**src/rtl/seq_divider_pkg.sv**
```systemverilog
`default_nettype none
// ============================================================================
//  Module   : seq_divider_pkg
//  Purpose  : Shared state encoding and sign helper for the sequential divider
//  Revision : 1.0  initial release
// ============================================================================
package seq_divider_pkg;

    typedef enum logic [1:0] {
        IDLE = 2'd0,
        CALC = 2'd1,
        FIX  = 2'd2,
        DONE = 2'd3
    } state_t;

    // Widest operand the sign helper supports; callers truncate the result.
    localparam int c_max_width = 64;

    function automatic logic [c_max_width-1:0] neg_if(
        input logic                   en,
        input logic [c_max_width-1:0] v
    );
        return en ? (~v + {{(c_max_width-1){1'b0}}, 1'b1}) : v;
    endfunction

endpackage
`default_nettype wire

```
**src/rtl/seq_divider_step.sv**
```systemverilog
`default_nettype none
// ============================================================================
//  Module   : seq_divider_step
//  Purpose  : One combinational restoring-division step (shift, trial subtract)
//  Revision : 1.0  initial release
// ============================================================================
module seq_divider_step
    import seq_divider_pkg::*;
#(
    parameter int WIDTH = 32
) (
    input  logic [WIDTH-1:0] rem_in,
    input  logic             dvd_bit,
    input  logic [WIDTH-1:0] divisor,
    output logic [WIDTH-1:0] rem_out,
    output logic             q_bit
);

    logic [WIDTH:0] w_shift;
    logic [WIDTH:0] w_diff;

    // rem_in < divisor always holds, so the trial difference lies in
    // [-divisor, divisor) and its top bit is exactly the borrow.
    always_comb begin
        w_shift = {rem_in, dvd_bit};
        w_diff  = w_shift - {1'b0, divisor};
        q_bit   = ~w_diff[WIDTH];
        rem_out = q_bit ? w_diff[WIDTH-1:0] : w_shift[WIDTH-1:0];
    end

endmodule
`default_nettype wire

```
**src/rtl/seq_divider.sv**
```systemverilog
`default_nettype none
// ============================================================================
//  Module   : seq_divider
//  Purpose  : Iterative restoring divider, STEPS quotient bits per clock,
//             signed/unsigned, divide-by-zero and overflow flags, handshakes
//  Revision : 1.0  initial release
// ============================================================================
module seq_divider
    import seq_divider_pkg::*;
#(
    parameter int WIDTH = 32,
    parameter int STEPS = 1
) (
    input  logic             clk,
    input  logic             reset,
    input  logic             in_valid,
    output logic             in_ready,
    input  logic             is_signed,
    input  logic [WIDTH-1:0] Dividend,
    input  logic [WIDTH-1:0] Divisor,
    output logic             out_valid,
    input  logic             out_ready,
    output logic [WIDTH-1:0] Quotient,
    output logic [WIDTH-1:0] Remainder,
    output logic             div_by_zero,
    output logic             overflow
);

    localparam int             c_n     = WIDTH / STEPS;
    localparam int             c_cnt_w = $clog2(c_n) + 1;
    localparam logic [WIDTH-1:0] c_min = {1'b1, {(WIDTH-1){1'b0}}};

    state_t             r_state;
    state_t             w_state_nxt;
    state_t             w_start_state;

    logic [WIDTH-1:0]   r_dvd;      // |dividend| shifting out, quotient shifting in
    logic [WIDTH-1:0]   r_dvs;
    logic [WIDTH-1:0]   r_rem;
    logic               r_dvd_neg;
    logic               r_dvs_neg;
    logic               r_dbz;
    logic               r_ovf;
    logic [c_cnt_w-1:0] r_cnt;

    logic               w_accept;
    logic               w_dvd_neg;
    logic               w_dvs_neg;
    logic [WIDTH-1:0]   w_dvd_abs;
    logic [WIDTH-1:0]   w_dvs_abs;
    logic               w_ovf;
    logic [WIDTH-1:0]   w_dvd_shift;
    logic [WIDTH-1:0]   w_quo_fix;
    logic [WIDTH-1:0]   w_rem_fix;
    logic [WIDTH-1:0]   w_dvd_fix;

    logic [WIDTH-1:0]   w_rem [0:STEPS];
    logic [STEPS-1:0]   w_qbits;

    // ------------------------------------------------------------------
    // Handshake and operand preparation
    // ------------------------------------------------------------------
    assign in_ready  = (r_state == IDLE) || ((r_state == DONE) && out_ready);
    assign out_valid = (r_state == DONE);
    assign w_accept  = in_valid && in_ready;

    assign w_dvd_neg = is_signed && Dividend[WIDTH-1];
    assign w_dvs_neg = is_signed && Divisor[WIDTH-1];
    assign w_dvd_abs = WIDTH'(neg_if(w_dvd_neg, c_max_width'(Dividend)));
    assign w_dvs_abs = WIDTH'(neg_if(w_dvs_neg, c_max_width'(Divisor)));
    assign w_ovf     = is_signed && (Dividend == c_min) && (&Divisor);

    assign w_start_state = (Divisor == '0) ? FIX : CALC;

    // ------------------------------------------------------------------
    // Step chain: stage k consumes the k-th dividend bit from the MSB
    // ------------------------------------------------------------------
    assign w_rem[0] = r_rem;

    generate
        for (genvar k = 0; k < STEPS; k++) begin : g_step
            seq_divider_step #(
                .WIDTH(WIDTH)
            ) u_step (
                .rem_in (w_rem[k]),
                .dvd_bit(r_dvd[WIDTH-1-k]),
                .divisor(r_dvs),
                .rem_out(w_rem[k+1]),
                .q_bit  (w_qbits[STEPS-1-k])
            );
        end
    endgenerate

    assign w_dvd_shift = (r_dvd << STEPS) | WIDTH'(w_qbits);

    // ------------------------------------------------------------------
    // Sign fix-up; on divide-by-zero r_dvd is untouched so re-negating it
    // reproduces the original dividend.
    // ------------------------------------------------------------------
    assign w_dvd_fix = WIDTH'(neg_if(r_dvd_neg, c_max_width'(r_dvd)));
    assign w_quo_fix = r_dbz ? '1
                             : WIDTH'(neg_if(r_dvd_neg ^ r_dvs_neg, c_max_width'(r_dvd)));
    assign w_rem_fix = r_dbz ? w_dvd_fix
                             : WIDTH'(neg_if(r_dvd_neg, c_max_width'(r_rem)));

    // ------------------------------------------------------------------
    // FSM
    // ------------------------------------------------------------------
    always_comb begin
        w_state_nxt = r_state;
        case (r_state)
            IDLE: if (w_accept) w_state_nxt = w_start_state;
            CALC: if (r_cnt == c_cnt_w'(1)) w_state_nxt = FIX;
            FIX:  w_state_nxt = DONE;
            DONE: begin
                if (out_ready) w_state_nxt = w_accept ? w_start_state : IDLE;
            end
            default: w_state_nxt = IDLE;
        endcase
    end

    always_ff @(posedge clk) begin
        if (reset) begin
            r_state     <= IDLE;
            r_dvd       <= '0;
            r_dvs       <= '0;
            r_rem       <= '0;
            r_dvd_neg   <= 1'b0;
            r_dvs_neg   <= 1'b0;
            r_dbz       <= 1'b0;
            r_ovf       <= 1'b0;
            r_cnt       <= '0;
            Quotient    <= '0;
            Remainder   <= '0;
            div_by_zero <= 1'b0;
            overflow    <= 1'b0;
        end else begin
            r_state <= w_state_nxt;

            if (w_accept) begin
                r_dvd     <= w_dvd_abs;
                r_dvs     <= w_dvs_abs;
                r_rem     <= '0;
                r_dvd_neg <= w_dvd_neg;
                r_dvs_neg <= w_dvs_neg;
                r_dbz     <= (Divisor == '0);
                r_ovf     <= w_ovf;
                r_cnt     <= c_cnt_w'(c_n);
            end else if (r_state == CALC) begin
                r_dvd <= w_dvd_shift;
                r_rem <= w_rem[STEPS];
                r_cnt <= r_cnt - c_cnt_w'(1);
            end

            if (r_state == FIX) begin
                Quotient    <= w_quo_fix;
                Remainder   <= w_rem_fix;
                div_by_zero <= r_dbz;
                overflow    <= r_ovf;
            end
        end
    end

endmodule
`default_nettype wire

```
**config.mk**
```make
export PLATFORM = asap7
export DESIGN_NAME = seq_divider
export DESIGN_NICKNAME = d
export VERILOG_FILES = /design/src/rtl/seq_divider_pkg.sv /design/src/rtl/seq_divider_step.sv /design/src/rtl/seq_divider.sv
export SDC_FILE = /design/constraint.sdc
export NUM_CORES = 1
export LEC_CHECK = 0
export BUFFER_PORTS_ARGS = -buffer_cell BUFx2_ASAP7_75t_R
export CAP_MARGIN = 20
export CORE_MARGIN = 2.5
export CORE_UTILIZATION = 66
export CORNER = BC
export DETAILED_ROUTE_END_ITERATION = 7
export PLACE_DENSITY = 0.86
export SYNTH_ARGS = -nofsm -noshare
export SYNTH_HDL_FRONTEND = slang
export SYNTH_SLANG_ARGS = --single-unit
```
**constraint.sdc**
```tcl
# times in ps, capacitances in fF
create_clock -name clk -period 540 [get_ports clk]
set_clock_uncertainty 15 [all_clocks]
set_input_delay 0 -clock clk [delete_from_list [all_inputs] [get_ports clk]]
set_output_delay 0 -clock clk [all_outputs]
set_load 10 [all_outputs]
```
==> run metrics, run 1 <==
CP delay by family, top compound AO/OA/AOI/OAI gates; slew margin rel. 29.8%; setup violators final 0; Hold Vio Cnt, Final 0; CTS Buf Count 17; largest net degree at the start of global routing 67; Most common cell on crit path OA211x2; DR pass1 iterations 4; Hold Crit Class primary input to flop; die area 497 um2; CP max stage delay 65 ps; clk buf depth 2; n_diodes 0; area of the multi-input gates 131 um2; Max Cap Viol 0; Buf+Inv Stages, Crit Path 1; GPL Wtd Cong 0.612; final WL 5980 um; RSZ-0062 raised after global routing false; grt M3 use 29.0%; Synth area leaders DFFHQNx1, XNOR2x2, AO21x1; hold slack final 2.15 ps; FF+latch area 50.8 um2; Crit-path slowest cell DFFHQNx1; Pins Over Slew Limit 0; Crit. End Element flop; Main synth FF type DFFHQNx1; number of global-route vias before repair 15700; outcome completed; DR iter-0 viols 509; busiest layer in global routing M2; Seq/Total Area, Yosys 25.7%; total power 2.73 mW; dpl hpwl 3720 um; number of synthesis warnings 1; Chip Width 22.3 um; required time worst endpoint 578 ps; Cell Chain, Critical Path FAx1, MAJx2, OA211x2, OA211x2, AO211x2, AO221x1, XNOR2x2, BUFx3, NAND2x1, OA211x2, AOI211x1; Mapped Cells 1609; Die H 22.3 um; share of cells above drive strength 1 51.9%; Yosys top cell area share 25.7%; mapped cell area 197 um2; PnR worst setup slack 108 ps; DRC errors left 0; clock latency on the worst-skew pair 67 ps; worst-path maximum fanout 43; Startpoint Class flop; Core ar. 293 um2; Std-Cell Rows 63; first-pass GRT wire length 8870 um; Synth-to-Final Area Change 18.7%; Synth cell types 39; routed vias 17800; GR Overflow Total 0; Mean Syn Cell Area 0.123 um2; port bufs 136; cell taking the most area after synthesis DFFHQNx1; Power Density 11600 mW/mm2; Util after Layout 79.9%; grt M2 use 29.2%; GRT Total Usage 13.8%; clk sinks 174; Least-Margin Pin Slew 225 ps; M4 GRT Util 5.26%; CTS tree built; DR WL/cell 2.81 um; Leak 162 nW; Setup WS pre-CTS 130 ps; Post-layout nets 2055; Initial Utilization 67.3%; post-DR vias/cell 8.40; Synth Register Bits 174; Mapped Nets 1679; fin crit period 432 ps; Post-synth ARST share 0%; Worst-path clk slew 15 ps; post-route ant nets 0; fin crit share 80.0%; # IOs 137; H-Tree Depth 4; final setup TNS 0 ps; Layout fillers 1158; critical path class flop to flop; peak supply drop 6.14 mV; clock tree root driver cell BUFx4; CP arrival 470 ps; fmax 2320 MHz
-- path summary, 6_finish.rpt --
check	start	to	slack [ps]	cells past startpoint
worst max register to register	r_rem[0]$_SDFFE_PP0P_	r_rem[9]$_SDFFE_PP0P_	108	11
worst min-delay path	Divisor[29]	r_dvs[29]$_SDFFE_PP0P_	2	8
worst min register to register	Remainder[7]$_SDFFE_PP0P_	Remainder[7]$_SDFFE_PP0P_	27	1
worst max-delay path	r_rem[0]$_SDFFE_PP0P_	r_rem[9]$_SDFFE_PP0P_	108	11
-- power breakdown --
part | internal [mW] | switching (mW) | leakage, nW
Clock | 0.259 | 0.238 | 5.64
Combinational | 0.801 | 0.715 | 128
Sequential | 0.600 | 0.112 | 28.4
Total | 1.66 | 1.07 | 162
-- tightest hold or removal path: cells and delay by family --
family | cells | cell delay (ps)
xor gates and xnor gates | 1 | 16
AOI/OAI and AO/OA | 1 | 6
buffers and inverters | 6 | 74
-- through the flow --
step,area (um2),instances
2_1_floorplan,197,1609
3_3_place_gp,204,1768
3_5_place_dp,204,1768
4_1_cts,234,2123
5_1_grt,234,2123
6_report,234,2123
-- synth_stat cells, types with 39 or more instances --
cell      number
XOR2x2        45
DFFHQNx1     174
AO221x1       51
INVx1        158
OA211x2      103
NAND2x1       99
AND3x1        67
AO21x1       186
OR2x2         39
XNOR2x2      169
OA21x2        51
BUFx2        117
AND2x2        91
OR3x1         54
-- cells by family after synthesis --
group,after synthesis,share of synthesized area [%]
AOI/OAI and AO/OA,478,27.1
and+or+nand+nor,451,20.9
buffers and inverters,278,7.97
xor gates and xnor gates,214,17.4
DFF,174,25.7
adders and majority gates,14,0.968
-- state kept, by name (all words and copies together), names as in the netlist, 2 cells and up --
signal / cells
r_cnt: 6
r_rem: 32
Quotient: 32
r_state: 2
Remainder: 32
r_dvd: 32
r_dvs: 32
-- cell type report --
class | count | share of cell area, %
multi-input combinational | 1157 | 55.9
clock inverter | 11 | 1.06
timing repair buffer | 476 | 14.9
inverter | 159 | 2.98
sequential | 174 | 21.7
tap | 126 | 1.57
clock buffer | 20 | 1.91
-- metal layers --
| layer | share of wire [%] | wire (um) |
|---|---|---|
| M5 | 3.4 | 206 |
| M6 | 0.017 | 1 |
| M4 | 17 | 1040 |
| M3 | 49 | 2940 |
| M2 | 30 | 1790 |
| M7 | 0.017 | 1 |
-- repair_timing --
action                    CTS  global route
hold buffers              324             0
setup buffers               0             0
gates resized for setup     0             0
hold endpoints to repair   93             0
-- placed cells by master (no fill, tap or decap), types with 3 or more instances in the layout --
master,netlist,final
AND2x2,91,91
AND3x1,67,67
AND4x1,31,31
AND5x1,10,10
AO21x1,186,186
AO221x1,51,51
AO22x1,7,7
AO31x2,3,3
AO32x1,16,16
AOI211x1,26,26
AOI21x1,14,14
BUFx10,0,16
BUFx2,117,460
BUFx3,0,15
DFFHQNx1,174,173
INVx1,158,158
INVx8,0,3
MAJx2,13,13
NAND2x1,99,99
NAND3x1,5,5
NOR2x1,31,31
OA211x2,103,103
OA21x2,51,51
OAI21x1,14,14
OAI22x1,3,3
OR2x2,39,39
OR3x1,54,54
OR3x4,3,3
OR4x1,10,10
OR4x2,4,4
OR5x1,5,5
XNOR2x2,169,169
XOR2x2,45,45
No activity file was read; power rests on OpenSTA's default activity.
==> run 2, diff against run 1 <==
--- a/config.mk
+++ b/config.mk
@@ -8,10 +8,10 @@
 export BUFFER_PORTS_ARGS = -buffer_cell BUFx2_ASAP7_75t_R
 export CAP_MARGIN = 20
 export CORE_MARGIN = 2.5
-export CORE_UTILIZATION = 66
+export CORE_UTILIZATION = 61
 export CORNER = BC
 export DETAILED_ROUTE_END_ITERATION = 7
-export PLACE_DENSITY = 0.86
+export PLACE_DENSITY = 0.8
 export SYNTH_ARGS = -nofsm -noshare
 export SYNTH_HDL_FRONTEND = slang
 export SYNTH_SLANG_ARGS = --single-unit
==> constraint.sdc (replaced) <==
# times in ps, capacitances in fF
create_clock -name clk -period 410 [get_ports clk]
set_clock_uncertainty 15 [all_clocks]
set_input_delay 0 -clock clk [delete_from_list [all_inputs] [get_ports clk]]
set_output_delay 0 -clock clk [all_outputs]
set_load 10 [all_outputs]
==> run 2 against run 1 <==
Against the previous run:
- register-to-register slack lost 68 ps
- count of clock-buffer cells in the layout shrank 1
- routed wire length down 5.8%
- fmax is 17% higher
- die area is 6.3% higher
- hold slack improved by 0.22 ps
- worst setup slack got worse by 68 ps
- critical path type unchanged
- critical endpoint is now r_rem[12]$_SDFFE_PP0P_
- largest cell class unchanged
==> run metrics, run 2 (synthesis results as in run 1) <==
fin crit share 90.1% (+10 points); Crit-path slowest cell XNOR2x2; Initial Utilization 62.7% (-4.6 points); Sequential Power Share 25.8% (-0.3 points); Worst-path clk slew 19 ps (+3 ps); commonest non-fill, non-tap cell in the layout BUFx2; H-Tree Depth 4 (unchanged); Layout fillers 1423 (+23%); clock tree root driver cell BUFx4; worst-path maximum fanout 16 (-63%); Least-Margin Pin Slew 213 ps (-11.3 ps); GR Overflow Total 0 (unchanged); PnR worst setup slack 40.5 ps (-67.5 ps); post-DR vias/cell 8.07 (-4.0%); peak supply drop 5.27 mV (-14%); Power Density 15100 mW/mm2 (+30%); CTS Hold Buffers Added 326 (+0.62%); FF+latch area 50.8 um2 (unchanged); fin crit period 369 ps (-62.5 ps); Synth-to-Final Area Change 20.0%; Post-layout nets 2075 (+0.97%); clk sinks 174 (unchanged); postcts setup bufs 0 (unchanged); Hold Vio Cnt, Final 0 (unchanged); Die H 23.0 um (+3.1%); Core ar. 315 um2 (+7.4%); routed wl M4 815 um (-21%); Cell Chain, Critical Path INVx1, AND2x2, FAx1, MAJx2, OA211x2, OA211x2, AO211x2, AO221x1, XNOR2x2, BUFx6f, BUFx6f, NAND2x1, OA211x2, AOI211x1; Internal 2.18 mW (+31%); CP arrival 406 ps (-63 ps); final WL 5630 um (-5.8%); clk buf depth 2 (unchanged); commonest non-fill, non-tap cells in the layout BUFx2, AO21x1, DFFHQNx1; Pins Over Slew Limit 0 (unchanged); Setup WS pre-CTS 51.5 ps (-78.4 ps); Hold Crit Class primary input to flop; first-pass GRT wire length 8410 um (-5.1%); largest net degree at the start of global routing 67 (unchanged); Buf+Inv Stages, Crit Path 3 (+2); clock latency on the worst-skew pair 67 ps (about the same); Std-Cell Rows 65 (+3.2%); post-route ant nets 0 (unchanged); DR pass1 iterations 4 (unchanged); n_diodes 0 (unchanged); Final Instance Area 237 um2 (+1.1%); slew margin rel. 33.3% (+3.5 points); Startpoint Class flop; Clock power frac 17.6% (-0.7 points); die area 528 um2 (+6.3%); outcome completed; area of the multi-input gates 131 um2 (unchanged); Crit. End Element flop; number of global-route vias before repair 15200 (-3.1%); DR iter-0 viols 544 (+6.9%); hold slack final 2.37 ps (+0.217 ps); share of cells above drive strength 1 52.4% (+0.50 points); setup violators final 0 (unchanged); post-CTS resize count 0 (unchanged); DRC errors left 0 (unchanged); # IOs 137 (unchanged); dpl hpwl 3830 um (+3.1%); NetSw 1.40 mW (+31%); DRT M2 WL 1900 um (+6.4%); total power 3.58 mW (+31%); critical path class flop to flop; Most common cell on crit path OA211x2; RSZ-0062 raised after global routing false; fmax 2710 MHz (+17%); switching share of power 39.1% (+0.050 points); M3 WL 2780 um (-5.6%); Post-DP Area 205 um2 (+0.86%); CP max stage delay 37 ps (-28 ps); CP delay by family, top compound AO/OA/AOI/OAI gates; routed vias 17300 (-2.9%); GRT Total Usage 12.3% (-1.5 points); Chip Width 23.0 um (+3.1%); required time worst endpoint 447 ps (-131 ps); DR WL/cell 2.62 um (-6.9%); final setup TNS 0 ps (unchanged); CTS Buf Count 17 (unchanged); GPL Wtd Cong 0.598 (-2.3%); port bufs 136 (unchanged); CTS tree built; Leak 164 nW (+1.1%); Logic pwr share 56.6% (+1.0 points); Max Cap Viol 0 (unchanged)
-- run 2: area by class of cell --
cell class | instances | area share, %
Clock buffer | 19 | 1.66
Sequential cell | 174 | 21.4
Inverter | 159 | 2.94
Clock inverter | 13 | 1.55
Multi-Input combinational cell | 1157 | 55.2
Tap cell | 130 | 1.60
Timing Repair Buffer | 496 | 15.6
-- run 2: worst paths after layout --
check / cells after the start / start / slack (ps) / endpoint
worst max-delay path: 14 / r_dvs[0]$_SDFFE_PP0P_ / 41 / r_rem[12]$_SDFFE_PP0P_
worst max register to register: 14 / r_dvs[0]$_SDFFE_PP0P_ / 41 / r_rem[12]$_SDFFE_PP0P_
worst min-delay path: 7 / Dividend[9] / 2 / r_dvd[9]$_SDFFE_PP0P_
worst min register to register: 1 / Remainder[18]$_SDFFE_PP0P_ / 26 / Remainder[18]$_SDFFE_PP0P_
-- run 2: layer usage --
metal	GRT usage, %	part of all wire, %	vias up
M7	0	0	-
M5	2.13	2.4	0
M4	3.87	14	159
M3	25.6	49	1554
M6	0	0	0
M2	27.7	34	9224
M1	-	-	6392
-- run 2: tightest hold or removal path: cells and delay by family --
family                 cells  cell delay, ps
XOR/XNOR                   1              18
buffers and inverters      5              62
AO/OA/AOI/OAI              1              16
-- run 2: stage by stage --
step           utilization, %  instances
5_1_grt                  75.3       2148
3_5_place_dp             65.3       1788
2_1_floorplan               -       1609
6_report                 75.3       2148
3_3_place_gp             65.3       1788
4_1_cts                  75.2       2146
-- run 2: power groups by stage --
stage | sequential (mW) | combinational [mW] | clock (mW)
2_1_floorplan | 0.888 | 1.69 | 0
3_3_place_gp | 0.940 | 1.86 | 0
3_5_place_dp | 0.941 | 1.87 | 0
4_1_cts | 0.920 | 1.99 | 0.624
5_1_grt | 0.928 | 2.08 | 0.648
6_report | 0.923 | 2.02 | 0.629
